===== src/rtl/cpu_types_pkg.sv =====
// rtl/cpu_types_pkg.sv - shared CPU control types and hazard helpers
package cpu_types_pkg;

  typedef enum logic [1:0] {
    BOOT   = 2'd0,
    RUN    = 2'd1,
    DWAIT  = 2'd2,
    HALTED = 2'd3
  } ctrl_state_t;

  // One-hot, priority-resolved view of the hazard acted on this cycle
  typedef struct packed {
    logic dwait;
    logic redirect;
    logic loaduse;
    logic imiss;
  } hazard_t;

  function automatic logic load_use(input logic       mem_read,
                                    input logic [4:0] ex_rt,
                                    input logic [4:0] id_rs,
                                    input logic [4:0] id_rt);
    return mem_read && (ex_rt != 5'd0) && ((ex_rt == id_rs) || (ex_rt == id_rt));
  endfunction

endpackage


===== src/rtl/sat_counter.sv =====
// rtl/sat_counter.sv - saturating up-counter, sticks at all-ones
module sat_counter #(
  parameter int WIDTH = 32
) (
  input  logic             CLK,
  input  logic             nRST,
  input  logic             inc,
  output logic [WIDTH-1:0] value
);

  always_ff @(posedge CLK or negedge nRST) begin
    if (!nRST) begin
      value <= '0;
    end else if (inc && (value != {WIDTH{1'b1}})) begin
      value <= value + 1'b1;
    end
  end

endmodule


===== src/rtl/pipeline_hazard_ctrl.sv =====
// rtl/pipeline_hazard_ctrl.sv - pipeline WEN/flush controller with halt drain and stall stats
module pipeline_hazard_ctrl
  import cpu_types_pkg::*;
#(
  parameter int CNT_W = 32
) (
  input  logic             CLK,
  input  logic             nRST,
  input  logic             ihit,
  input  logic             dhit,
  input  logic             exmem_MemRead,
  input  logic             exmem_MemWrite,
  input  logic             idex_MemRead,
  input  logic [4:0]       idex_rt,
  input  logic [4:0]       ifid_rs,
  input  logic [4:0]       ifid_rt,
  input  logic             ex_redirect,
  input  logic             memwb_halt,
  output logic             pc_WEN,
  output logic             ifid_WEN,
  output logic             ifid_flush,
  output logic             idex_WEN,
  output logic             idex_flush,
  output logic             exmem_WEN,
  output logic             exmem_flush,
  output logic             memwb_WEN,
  output logic             halt,
  output logic [CNT_W-1:0] stall_cycles,
  output logic [CNT_W-1:0] flush_count
);

  ctrl_state_t state, next_state;
  hazard_t     haz;
  logic        ifid_we, idex_we, exmem_we;
  logic        stall_inc, flush_inc;

  always_ff @(posedge CLK or negedge nRST) begin
    if (!nRST) begin
      state <= BOOT;
    end else begin
      state <= next_state;
    end
  end

  // In DWAIT the pending access is known to be outstanding; only dhit matters
  always_comb begin
    haz = '0;
    if ((state == DWAIT) ? !dhit : ((exmem_MemRead || exmem_MemWrite) && !dhit)) begin
      haz.dwait = 1'b1;
    end else if (ex_redirect) begin
      haz.redirect = 1'b1;
    end else if (load_use(idex_MemRead, idex_rt, ifid_rs, ifid_rt)) begin
      haz.loaduse = 1'b1;
    end else if (!ihit) begin
      haz.imiss = 1'b1;
    end
  end

  always_comb begin
    next_state  = state;
    pc_WEN      = 1'b0;
    ifid_we     = 1'b0;
    ifid_flush  = 1'b0;
    idex_we     = 1'b0;
    idex_flush  = 1'b0;
    exmem_we    = 1'b0;
    exmem_flush = 1'b0;
    memwb_WEN   = 1'b0;
    flush_inc   = 1'b0;
    case (state)
      BOOT: next_state = RUN;
      RUN, DWAIT: begin
        if ((state == RUN) && memwb_halt) begin
          next_state = HALTED;
        end else if (haz.dwait) begin
          next_state = DWAIT;
        end else begin
          next_state = RUN;
          {pc_WEN, ifid_we, idex_we, exmem_we, memwb_WEN} = 5'b11111;
          if (haz.redirect) begin
            ifid_flush = 1'b1;
            idex_flush = 1'b1;
            flush_inc  = 1'b1;
          end else if (haz.loaduse) begin
            pc_WEN     = 1'b0;
            ifid_we    = 1'b0;
            idex_flush = 1'b1;
          end else if (haz.imiss) begin
            pc_WEN     = 1'b0;
            ifid_flush = 1'b1;
          end
        end
      end
      default: next_state = HALTED;
    endcase
  end

  // A flushed register must also be written so the bubble actually lands
  assign ifid_WEN  = ifid_we  | ifid_flush;
  assign idex_WEN  = idex_we  | idex_flush;
  assign exmem_WEN = exmem_we | exmem_flush;

  assign halt      = (state == HALTED);
  assign stall_inc = ((state == RUN) || (state == DWAIT)) && !pc_WEN;

  sat_counter #(.WIDTH(CNT_W)) u_stall_cnt (
    .CLK   (CLK),
    .nRST  (nRST),
    .inc   (stall_inc),
    .value (stall_cycles)
  );

  sat_counter #(.WIDTH(CNT_W)) u_flush_cnt (
    .CLK   (CLK),
    .nRST  (nRST),
    .inc   (flush_inc),
    .value (flush_count)
  );

endmodule


===== config.mk =====
export PLATFORM = ihp-sg13g2
export DESIGN_NAME = pipeline_hazard_ctrl
export DESIGN_NICKNAME = d
export VERILOG_FILES = /design/src/rtl/cpu_types_pkg.sv /design/src/rtl/sat_counter.sv /design/src/rtl/pipeline_hazard_ctrl.sv
export SDC_FILE = /design/constraint.sdc
export NUM_CORES = 1
export LEC_CHECK = 0
export ABC_AREA = 1
export BUFFER_PORTS_ARGS = -buffer_cell sg13g2_buf_2
export CAP_MARGIN = 15
export CORE_MARGIN = 25
export CORE_UTILIZATION = 45
export CTS_BUF_LIST = sg13g2_buf_4
export DETAILED_ROUTE_END_ITERATION = 6
export HOLD_SLACK_MARGIN = 0.03
export PLACE_DENSITY = 0.69
export SETUP_SLACK_MARGIN = 0.1
export SLEW_MARGIN = 15
export SYNTH_ARGS = -nofsm -noshare
export SYNTH_HDL_FRONTEND = slang
export SYNTH_SLANG_ARGS = --single-unit

===== constraint.sdc =====
create_clock -name CLK -period 6.9 [get_ports CLK]
set_clock_uncertainty 0.2 [all_clocks]
set_input_delay 1.725 -clock CLK [delete_from_list [all_inputs] [get_ports CLK]]
set_output_delay 1.725 -clock CLK [all_outputs]
set_load 0.05 [all_outputs]

==> parameters.txt, run 1 <==
Parameter                              Value

Outcome
  Status    finished with violations
  Violated checks    fanout limit

Global route
  First-pass GRT wire length    21.4 mm
  Layer with the highest usage after global routing    Metal2
  Vias in the first global route    around 3.3k
  Aggregate global-route resource usage    0.0640
  Pin count of the biggest net entering global routing    17
  Overflow left after global routing    0
  Metal3 capacity usage during global routing    0.0994
  Antenna violations before repair    0
  Fraction of Metal2 tracks used by global routing    0.163
  Metal4 track utilization from global routing    0

Routing
  Via count    3,106
  First-pass iteration count of the detailed router    4
  Routed Metal4 length    84 um
  DRC violation total after the first TritonRoute iteration    126
  Routed length on Metal2    7.38 mm
  Count of nets left with antenna violations after detail routing    0
  Average vias per placed instance    about 5.3
  Wire length per cell    23.0 um
  Routed Metal3 length    5.90 mm
  Detailed Route WL    13.4 mm
  Total DRC errors in the routed layout    0

Logic synthesis
  Mean area per synthesized cell    15.0 sq um
  Number of distinct library cells after synthesis    26
  Area share of the leading cell type in the synthesized netlist    0.484
  Cell area after technology mapping    6680 sq um
  Post-synthesis instance total    roughly 450
  Synth area leader    dfrbpq_1
  Commonest cells in the synthesized netlist    nand2_1 (115), dfrbpq_1 (66), inv_1 (49)
  Number of storage elements in the synthesis netlist    66
  Dominant synthesized flop cell    dfrbpq_1
  Cells taking the most area after synthesis    dfrbpq_1 (48%), nand2_1 (12%), xnor2_1 (8.0%)
  Proportion of synthesized chip area in sequential cells    0.484
  Mapped Nets    ~470
  Cell with the most instances after synthesis    nand2_1
  Yosys synthesis warning count    1

Clock network
  Clock slew seen by the registers of the worst setup and hold paths    around 0.040 ns
  CTS H-tree depth    4
  CTS tree    done
  Hold-fix buffers, CTS    0
  CTS sink cnt    66
  Maximum clock insertion buffer count    2
  Clock buffers created by TritonCTS    17
  Clock Latency Late Sink    0.28 ns
  Post-CTS resize count    0
  Root buffer cell    buf_4
  # Post-CTS Setup Buffers    0

Place
  DPL Wire Length    10.7 mm
  Post-place instance area    7490 sq um
  Port Buffer Count    95
  Final weighted congestion of routability-driven global placement    0.604

Floorplanning
  Number of rows created at floorplan    31
  Die extent in y    172 um
  Area of the core    between 10,000 and 15,000 sq um
  Width of the die    172 um
  Full die area    approximately 30,000 sq um
  Num tapcells    0
  Count of pins on the block boundary    between 90 and 100
  Initial core utilization    0.472

STA
  Hold slack    0.0932 ns
  Max Freq    roughly 210 MHz
  RSZ-0062 raised after global routing    no
  Period minus WS final    4.77 ns
  Worst slew pin tran    0.252 ns
  Max Transition Viols Final    0
  Portion of the clock cycle consumed by the worst path in the final layout    0.692
  Pins over their fanout limit    1
  Fin Setup TNS    0 ns
  Number of hold violations in the final report    0
  Slew headroom    0.899
  Number of endpoints failing setup at the final stage    0

Setup path
  Startpoint of the most critical register-to-register path    u_flush_cnt.value[0]
  Crit path launch type    input pin
  Critical path capture point type    output port
  Slowest-stage cell, CP    nand2_1
  Peak fanout along the critical path    6
  Crit path launch    exmem_MemRead
  Kind of critical path    in -> out
  Data arrival, critical path    2.85 ns
  Cells along the critical path    buf_2 > nor2_1 > o21ai_1 > nand2b_1 > inv_1 > nor2_1 > nand2_1 > inv_1 > a21o_1 > and2_1 > buf_2
  WP data required    between 4 and 5 ns
  Number of buffers and inverters on the critical path    4
  Top delay family on crit path    simple AND/OR/NAND/NOR gates
  Slowest stage delay, CP    0.19 ns

Finish
  Total inserted antenna cells    0
  Share of layout cells above drive strength 1    0.206
  Total non-filler cell area in the finished layout    7810 sq um
  Nets    roughly 590
  Layout-stage area growth over the synthesis result    16.9%

Run
  Number of maximum-capacitance violations    0

Power and ir drop
  Maximum VDD drop    1.35 mV
  Power density of the placed cells    92.0 nW/um^2
  Lkg Pwr    around 0.43 uW
  Total design power    719 uW

Hold path
  Worst Hold Class    reg -> reg
  Worst hold path startpoint    u_stall_cnt.value[7]
cell usage in the layout (no fill, tap or decap), types with 9 or more instances in the layout:
cell type / Yosys / final
buf_1: 5 / 25
buf_2: 3 / 95
buf_4: 4 / 17
dfrbpq_1: 66 / 66
inv_1: 49 / 63
nand2_1: 115 / 115
nand2b_1: 9 / 9
nand3_1: 41 / 41
nand4_1: 12 / 12
nor2_1: 33 / 33
nor2b_1: 9 / 9
nor3_1: 9 / 9
o21ai_1: 12 / 12
xnor2_1: 37 / 37
xor2_1: 12 / 12
kinds of logic (layout without fill, tap and decap cells):
kind of cell | count (synthesis) | in the layout | synth area share
compound gates | 21 | 21 | 0.0290
flops | 66 | 66 | 0.484
buf+inv | 65 | 200 | 0.0755
xor+xnor | 49 | 49 | 0.106
simple gates | 245 | 245 | 0.304
other cells | 1 | 1 | 0.00109
metrics by stage:
| step | util | setup WS (ns) | std cells |
|---|---|---|---|
| 4_1_cts | 0.551 | 2.12 | 582 |
| 6_report | 0.551 | 2.13 | 582 |
| 3_5_place_dp | 0.528 | 2.12 | 551 |
| 2_1_floorplan | - | 1.86 | 447 |
| 3_3_place_gp | 0.528 | 2.28 | 551 |
| 5_1_grt | 0.551 | 1.94 | 582 |
final timing paths:
kind                            cells past startpoint               endpoint  slack [ns]
max in group asynchronous                           3  u_stall_cnt.value[22]        4.53
worst min-delay path                                1   u_stall_cnt.value[7]        0.09
worst max-delay path                               11                 pc_WEN        2.13
worst min register to register                      1   u_stall_cnt.value[7]        0.09
min in group asynchronous                           1  u_flush_cnt.value[16]        1.47
worst max register to register                     17  u_flush_cnt.value[10]        3.76
where the power goes:
group | switching (uW) | total, uW | internal (uW)
registers | 0 | 505 | 505
clock network | 101 | 197 | 95.8
logic | 9.82 | 16.7 | 6.82
total | 110 | 719 | 608
area by class of cell:
type                            instances  area (sq um)
Tie cell                                1          7.26
Clock inverter                         14          76.2
Sequential cell                        66          3230
Multi-Input combinational cell        315          2940
Clock buffer                           17           247
Inverter                               49           267
Timing Repair Buffer                  120          1040
Fill cell                             825          6360
sequential cells by signal (all words and copies together) (netlist names):
register	cells
u_flush_cnt.value	32
u_stall_cnt.value	32
state	2
routing by layer:
| metal | share of wire | up-vias |
|---|---|---|
| Metal5 | 0.0015 | - |
| Metal3 | 0.44 | 26 |
| Metal1 | - | 1718 |
| Metal2 | 0.55 | 1360 |
| Metal4 | 0.0063 | 2 |
(Power assumes the default switching activity.)
==> inputs of run 2 (changes only) <==
==> constraint.sdc (replaced) <==
create_clock -name CLK -period 4.9 [get_ports CLK]
set_clock_uncertainty 0.2 [all_clocks]
set_input_delay 1.225 -clock CLK [delete_from_list [all_inputs] [get_ports CLK]]
set_output_delay 1.225 -clock CLK [all_outputs]
set_load 0.05 [all_outputs]
==> run 2 against run 1 <==
Net effect:
- the flow still finishes with violations (fanout limit)
- wire length down 0.90%
- die area unchanged
- clock power grew 39%
- worst setup slack got worse by 1.0 ns
- combinational power up 39%
- sequential cell count did not move
- hold slack got worse by 0.0026 ns
- register-to-register slack got worse by 2.0 ns
- critical path depth is the same
==> parameters.txt, run 2 (synthesized netlist as in run 1, its figures left out) <==
Parameter                              Value

Setup path
  Kind of critical path    in -> out (unchanged)
  Data arrival, critical path    2.35 ns (was 2.85 ns)
  Crit path launch type    input pin (unchanged)
  Peak fanout along the critical path    6 (unchanged)
  Critical path capture point type    output port (unchanged)
  WP data required    3.47 ns (was 4.97 ns)

Floorplanning
  Full die area    29,500 sq um (unchanged)
  Width of the die    172 um (unchanged)
  Num tapcells    0 (unchanged)
  Die extent in y    172 um (unchanged)
  Initial core utilization    0.472 (unchanged)
  Area of the core    14,200 sq um (unchanged)
  Count of pins on the block boundary    97 (unchanged)
  Number of rows created at floorplan    31 (unchanged)

Power and ir drop
  Switching share of power    0.150 (was 0.154)
  Lkg Pwr    0.430 uW (was 0.427 uW)
  Internal power summed over all cells    856 uW (was 608 uW)
  Combinational share of power    0.023 (about the same)
  Maximum VDD drop    3.92 mV (was 1.35 mV)
  Power density of the placed cells    129 nW/um^2 (was 92.0 nW/um^2)
  Total design power    1010 uW (was 719 uW)
  Portion of total power attributed to sequential cells    0.706 (was 0.703)
  Clock share of power    0.271 (was 0.274)
  Net switching power    151 uW (was 110 uW)

Clock network
  Maximum clock insertion buffer count    2 (unchanged)
  CTS H-tree depth    4 (unchanged)
  Root buffer cell    buf_4 (unchanged)
  CTS sink cnt    66 (unchanged)
  Clock slew seen by the registers of the worst setup and hold paths    0.04 ns (about the same)
  Clock Latency Late Sink    0.28 ns (about the same)
  Clock buffers created by TritonCTS    17 (unchanged)
  Post-CTS resize count    0 (unchanged)
  CTS tree    done (unchanged)
  Hold-fix buffers, CTS    0 (unchanged)
  # Post-CTS Setup Buffers    0 (unchanged)

Hold path
  Worst Hold Class    reg -> reg (unchanged)

Outcome
  Violated checks    fanout limit (unchanged)
  Status    finished with violations (unchanged)

STA
  Max Transition Viols Final    0 (unchanged)
  Fin Setup TNS    0 ns (unchanged)
  Number of hold violations in the final report    0 (unchanged)
  Portion of the clock cycle consumed by the worst path in the final layout    0.771
  RSZ-0062 raised after global routing    no (unchanged)
  Pins over their fanout limit    1 (unchanged)
  Period minus WS final    3.78 ns
  Max Freq    265 MHz
  Slew headroom    0.903 (was 0.899)
  Worst slew pin tran    0.243 ns (was 0.252 ns)
  Number of endpoints failing setup at the final stage    0 (unchanged)

Global route
  Aggregate global-route resource usage    0.0627 (was 0.0640)
  Pin count of the biggest net entering global routing    17 (unchanged)
  Overflow left after global routing    0 (unchanged)
  Vias in the first global route    3,116 (was 3,283)
  Antenna violations before repair    0 (unchanged)
  First-pass GRT wire length    20.6 mm (was 21.4 mm)

Run
  Number of maximum-capacitance violations    0 (unchanged)

Finish
  Nets    594 (unchanged)
  Most common cell after layout, fill and taps aside    nand2_1 (unchanged)
  Share of layout cells above drive strength 1    0.206 (unchanged)
  Most frequent cells in the layout    nand2_1 (115), buf_2 (95), dfrbpq_1 (66), inv_1 (63), nand3_1 (41) (unchanged)
  Registers with the highest flip-flop counts    u_flush_cnt.value x32, u_stall_cnt.value x32, state x2 (unchanged)
  Core occupancy in the finished layout    0.551 (unchanged)
  Layout-stage area growth over the synthesis result    16.9% (unchanged)
  Area of the multi-input gates    2940 sq um (unchanged)
  Total inserted antenna cells    0 (unchanged)
  Combined flip-flop and latch cell area    3230 sq um (unchanged)
  Total of fill cells in the finished design    812 (was 825)

Routing
  Via count    3,111 (was 3,106)
  First-pass iteration count of the detailed router    4 (unchanged)
  Average vias per placed instance    5.35 (was 5.34)
  Wire length per cell    22.8 um (was 23.0 um)
  Total DRC errors in the routed layout    0 (unchanged)
  DRC violation total after the first TritonRoute iteration    104 (was 126)
  Detailed Route WL    13.3 mm (was 13.4 mm)
  Count of nets left with antenna violations after detail routing    0 (unchanged)

Place
  Final weighted congestion of routability-driven global placement    0.596 (was 0.604)
  DPL Wire Length    10.6 mm (was 10.7 mm)
  Port Buffer Count    95 (unchanged)
==> run 2: stage by stage <==
step | hold slack [ns] | cell area (sq um) | cells | setup slack, ns
6_report | 0.0906 | 7810 | 582 | 1.12
5_1_grt | 0.109 | 7810 | 582 | 1.01
4_1_cts | 0.0912 | 7810 | 582 | 1.13
3_5_place_dp | 0.0784 | 7490 | 551 | 1.13
3_3_place_gp | 0.0786 | 7490 | 551 | 1.23
2_1_floorplan | 0.131 | 6680 | 447 | 0.862
==> run 2: worst paths after layout <==
kind | from | to | slack [ns] | depth (start not counted)
setup / recovery | exmem_MemRead | pc_WEN | 1.12 | 11
hold / removal | u_stall_cnt.value[7] | u_stall_cnt.value[7] | 0.09 | 1
setup reg to reg | u_flush_cnt.value[0] | u_flush_cnt.value[10] | 1.75 | 17
hold reg to reg | u_stall_cnt.value[7] | u_stall_cnt.value[7] | 0.09 | 1
max in group asynchronous | nRST | u_stall_cnt.value[24] | 3.03 | 3
min in group asynchronous | nRST | u_flush_cnt.value[16] | 0.98 | 1
==> run 2: critical path, cell delays in order <==
cell      delay, ns
buf_2          0.06
nor2_1         0.06
o21ai_1        0.05
nand2b_1       0.04
inv_1          0.06
nor2_1         0.17
nand2_1        0.20
inv_1          0.13
a21o_1         0.11
and2_1         0.10
buf_2          0.15
==> run 2: area by class of cell <==
type	count	area share
inverters	49	0.0341
flip-flops and latches	66	0.414
clock inverters	14	0.00975
multi-input cells	315	0.376
tie cells	1	0.000929
clock buffers	17	0.0316
repair buffers	120	0.134
==> run 2: routing by layer <==
metal / track usage / wire length, um / up-vias
Metal3: 0.101 / 6030 / 18
Metal4: 0 / 65 / 0
Metal1: - / - / 1713
Metal2: 0.155 / 7170 / 1380
Metal5: 0 / 0 / -
==> run 2: power by group through the flow <==
stage,registers (uW),clock network [uW],logic [uW]
finish,712,273,23.2
global route,711,309,25.5
CTS,712,284,23.5
detailed placement,721,0,23.3
global placement,721,0,22.8
floorplan,721,0,6.56
==> inputs of run 3 (changes only) <==
==> constraint.sdc (replaced) <==
create_clock -name CLK -period 3.6 [get_ports CLK]
set_clock_uncertainty 0.2 [all_clocks]
set_input_delay 0.9 -clock CLK [delete_from_list [all_inputs] [get_ports CLK]]
set_output_delay 0.9 -clock CLK [all_outputs]
set_load 0.05 [all_outputs]
==> run 3 against run 2 <==
Net effect:
- the flow still finishes with violations (fanout limit)
- count of clock-buffer cells in the layout is the same
- cell count decreased by 0.34%
- final area shrank 0.16%
- combinational power grew 35%
- sequential share of layout area is 0.067 points higher
- total power is 36% higher
- first-iteration DRC count rose by 5.8%
==> parameters.txt, run 3 (synthesized netlist as in run 1, its figures left out) <==
Parameter                              Value

Outcome
  Status    finished with violations (unchanged)
  Violated checks    fanout limit (unchanged)

STA
  Number of endpoints failing setup at the final stage    0 (unchanged)
  Pins over their fanout limit    1 (unchanged)
  Portion of the clock cycle consumed by the worst path in the final layout    0.854
  Hold slack    0.0911 ns (was 0.0906 ns)
  Max Freq    325 MHz
  Minimum setup slack in the final design    0.524 ns (was 1.12 ns)
  Period minus WS final    about 3 ns
  Fin Setup TNS    0 ns (unchanged)
  Slew headroom    0.897 (was 0.903)
  Worst slew pin tran    0.259 ns (was 0.243 ns)
  RSZ-0062 raised after global routing    no (unchanged)
  Max Transition Viols Final    0 (unchanged)
  Number of hold violations in the final report    0 (unchanged)

Routing
  Routed Metal3 length    5.98 mm (was 6.03 mm)
  Detailed Route WL    13.2 mm (was 13.3 mm)
  Total DRC errors in the routed layout    0 (unchanged)
  Routed length on Metal2    7.12 mm (was 7.17 mm)
  Count of nets left with antenna violations after detail routing    0 (unchanged)
  Wire length per cell    22.8 um (about the same)
  First-pass iteration count of the detailed router    4 (unchanged)
  Routed Metal4 length    116 um (was 65 um)
  Via count    3,104 (was 3,111)
  DRC violation total after the first TritonRoute iteration    110 (was 104)
  Average vias per placed instance    5.35 (about the same)

Setup path
  Top delay family on crit path    simple AND/OR/NAND/NOR gates (unchanged)
  Number of buffers and inverters on the critical path    4 (unchanged)
  Kind of critical path    in -> out (unchanged)
  Slowest stage delay, CP    0.19 ns (was 0.20 ns)
  Slowest-stage cell, CP    nand2_1 (unchanged)
  Crit path launch type    input pin (unchanged)
  WP data required    2.50 ns (was 3.47 ns)
  Cells along the critical path    buf_2 > nor2_1 > o21ai_1 > nand2b_1 > inv_1 > nor2_1 > nand2_1 > inv_1 > a21o_1 > and2_1 > buf_2 (unchanged)
  Data arrival, critical path    1.98 ns (was 2.35 ns)
  Peak fanout along the critical path    6 (unchanged)
  Critical path capture point type    output port (unchanged)

Floorplanning
  Width of the die    172 um (unchanged)
  Full die area    29,500 sq um (unchanged)
  Die extent in y    172 um (unchanged)
  Num tapcells    0 (unchanged)
  Initial core utilization    0.472 (unchanged)
  Area of the core    14,200 sq um (unchanged)
  Number of rows created at floorplan    31 (unchanged)
  Count of pins on the block boundary    97 (unchanged)

Power and ir drop
  Maximum VDD drop    1.82 mV (was 3.92 mV)
  Power density of the placed cells    175 nW/um^2 (was 129 nW/um^2)
  Clock share of power    0.269 (was 0.271)
  Lkg Pwr    0.425 uW (was 0.430 uW)
  Switching share of power    0.148 (was 0.150)
  Combinational share of power    0.023 (about the same)
  Internal power summed over all cells    1170 uW (was 856 uW)
  Portion of total power attributed to sequential cells    0.708 (was 0.706)
  Net switching power    203 uW (was 151 uW)

Clock network
  CTS sink cnt    66 (unchanged)
  Root buffer cell    buf_4 (unchanged)
  CTS tree    done (unchanged)
  Clock Latency Late Sink    0.28 ns (about the same)
  Maximum clock insertion buffer count    2 (unchanged)
  Clock slew seen by the registers of the worst setup and hold paths    0.04 ns (about the same)
  Hold-fix buffers, CTS    0 (unchanged)
  CTS H-tree depth    4 (unchanged)
  # Post-CTS Setup Buffers    0 (unchanged)
  Post-CTS resize count    0 (unchanged)
  Clock buffers created by TritonCTS    17 (unchanged)

Global route
  First-pass GRT wire length    21.1 mm (was 20.6 mm)
  Vias in the first global route    3,310 (was 3,116)
  Aggregate global-route resource usage    0.0631 (was 0.0627)
  Overflow left after global routing    0 (unchanged)
  Antenna violations before repair    0 (unchanged)
  Pin count of the biggest net entering global routing    17 (unchanged)

Place
  DPL Wire Length    10.7 mm (was 10.6 mm)
  Port Buffer Count    95 (unchanged)
  Final weighted congestion of routability-driven global placement    0.602 (was 0.596)
  Minimum setup slack after placement    0.521 ns (was 1.13 ns)

Finish
  Most frequent cells in the layout    nand2_1 (115), buf_2 (96), dfrbpq_1 (66), inv_1 (63), nand3_1 (41) (was nand2_1 (115), buf_2 (95), dfrbpq_1 (66), inv_1 (63), nand3_1 (41))
  Registers with the highest flip-flop counts    u_flush_cnt.value x32, u_stall_cnt.value x32, state x2 (unchanged)
  Share of layout cells above drive strength 1    0.209 (was 0.206)
  Layout-stage area growth over the synthesis result    16.7% (was 16.9%)
  Total inserted antenna cells    0 (unchanged)
  Most common cell after layout, fill and taps aside    nand2_1 (unchanged)
  Core occupancy in the finished layout    0.550 (was 0.551)
  Nets    592 (was 594)

Run
  Number of maximum-capacitance violations    0 (unchanged)

Hold path
  Worst Hold Class    reg -> reg (unchanged)
run 3: changes by cell type in the layout (fill, tap and decap cells not counted):
cell,delta
buf_2,+1
buf_1,-3
run 3: layout make-up:
cell class	count	area (sq um)
fill	839	6370
sequential	66	3230
multi-input combinational	315	2940
timing repair buffer	118	1030
inverter	49	267
clock buffer	17	247
clock inverter	14	76.2
tie	1	7.26
run 3: power groups by stage:
stage               Combinational, uW  Clock, uW  Sequential [uW]
finish                           31.4        368              969
global route                     34.6        410              967
CTS                              31.6        378              969
detailed placement               31.5          0              981
global placement                 30.7          0              981
floorplan                        8.91          0              982
run 3: routing by layer:
metal	track usage	part of all wire	vias to the layer above
Metal5	0	0	-
Metal4	0	0.0088	0
Metal3	0.104	0.45	27
Metal2	0.154	0.54	1364
Metal1	-	-	1713
run 3: through the flow:
step / instances / instance area [sq um] / power, uW
5_1_grt: 580 / 7800 / 1410
4_1_cts: 580 / 7800 / 1380
3_3_place_gp: 549 / 7480 / 1010
2_1_floorplan: 447 / 6680 / 991
3_5_place_dp: 549 / 7480 / 1010
6_report: 580 / 7800 / 1370
run 3: final timing paths:
path                                       from  cells past startpoint                     to  slack (ns)
max                               exmem_MemRead                     11                 pc_WEN        0.52
min                        u_stall_cnt.value[9]                      1   u_stall_cnt.value[9]        0.09
max reg2reg                u_flush_cnt.value[0]                     16  u_flush_cnt.value[18]        0.53
min reg2reg                u_stall_cnt.value[9]                      1   u_stall_cnt.value[9]        0.09
max in group asynchronous                  nRST                      4   u_flush_cnt.value[1]        1.76
min in group asynchronous                  nRST                      1  u_flush_cnt.value[22]        0.67
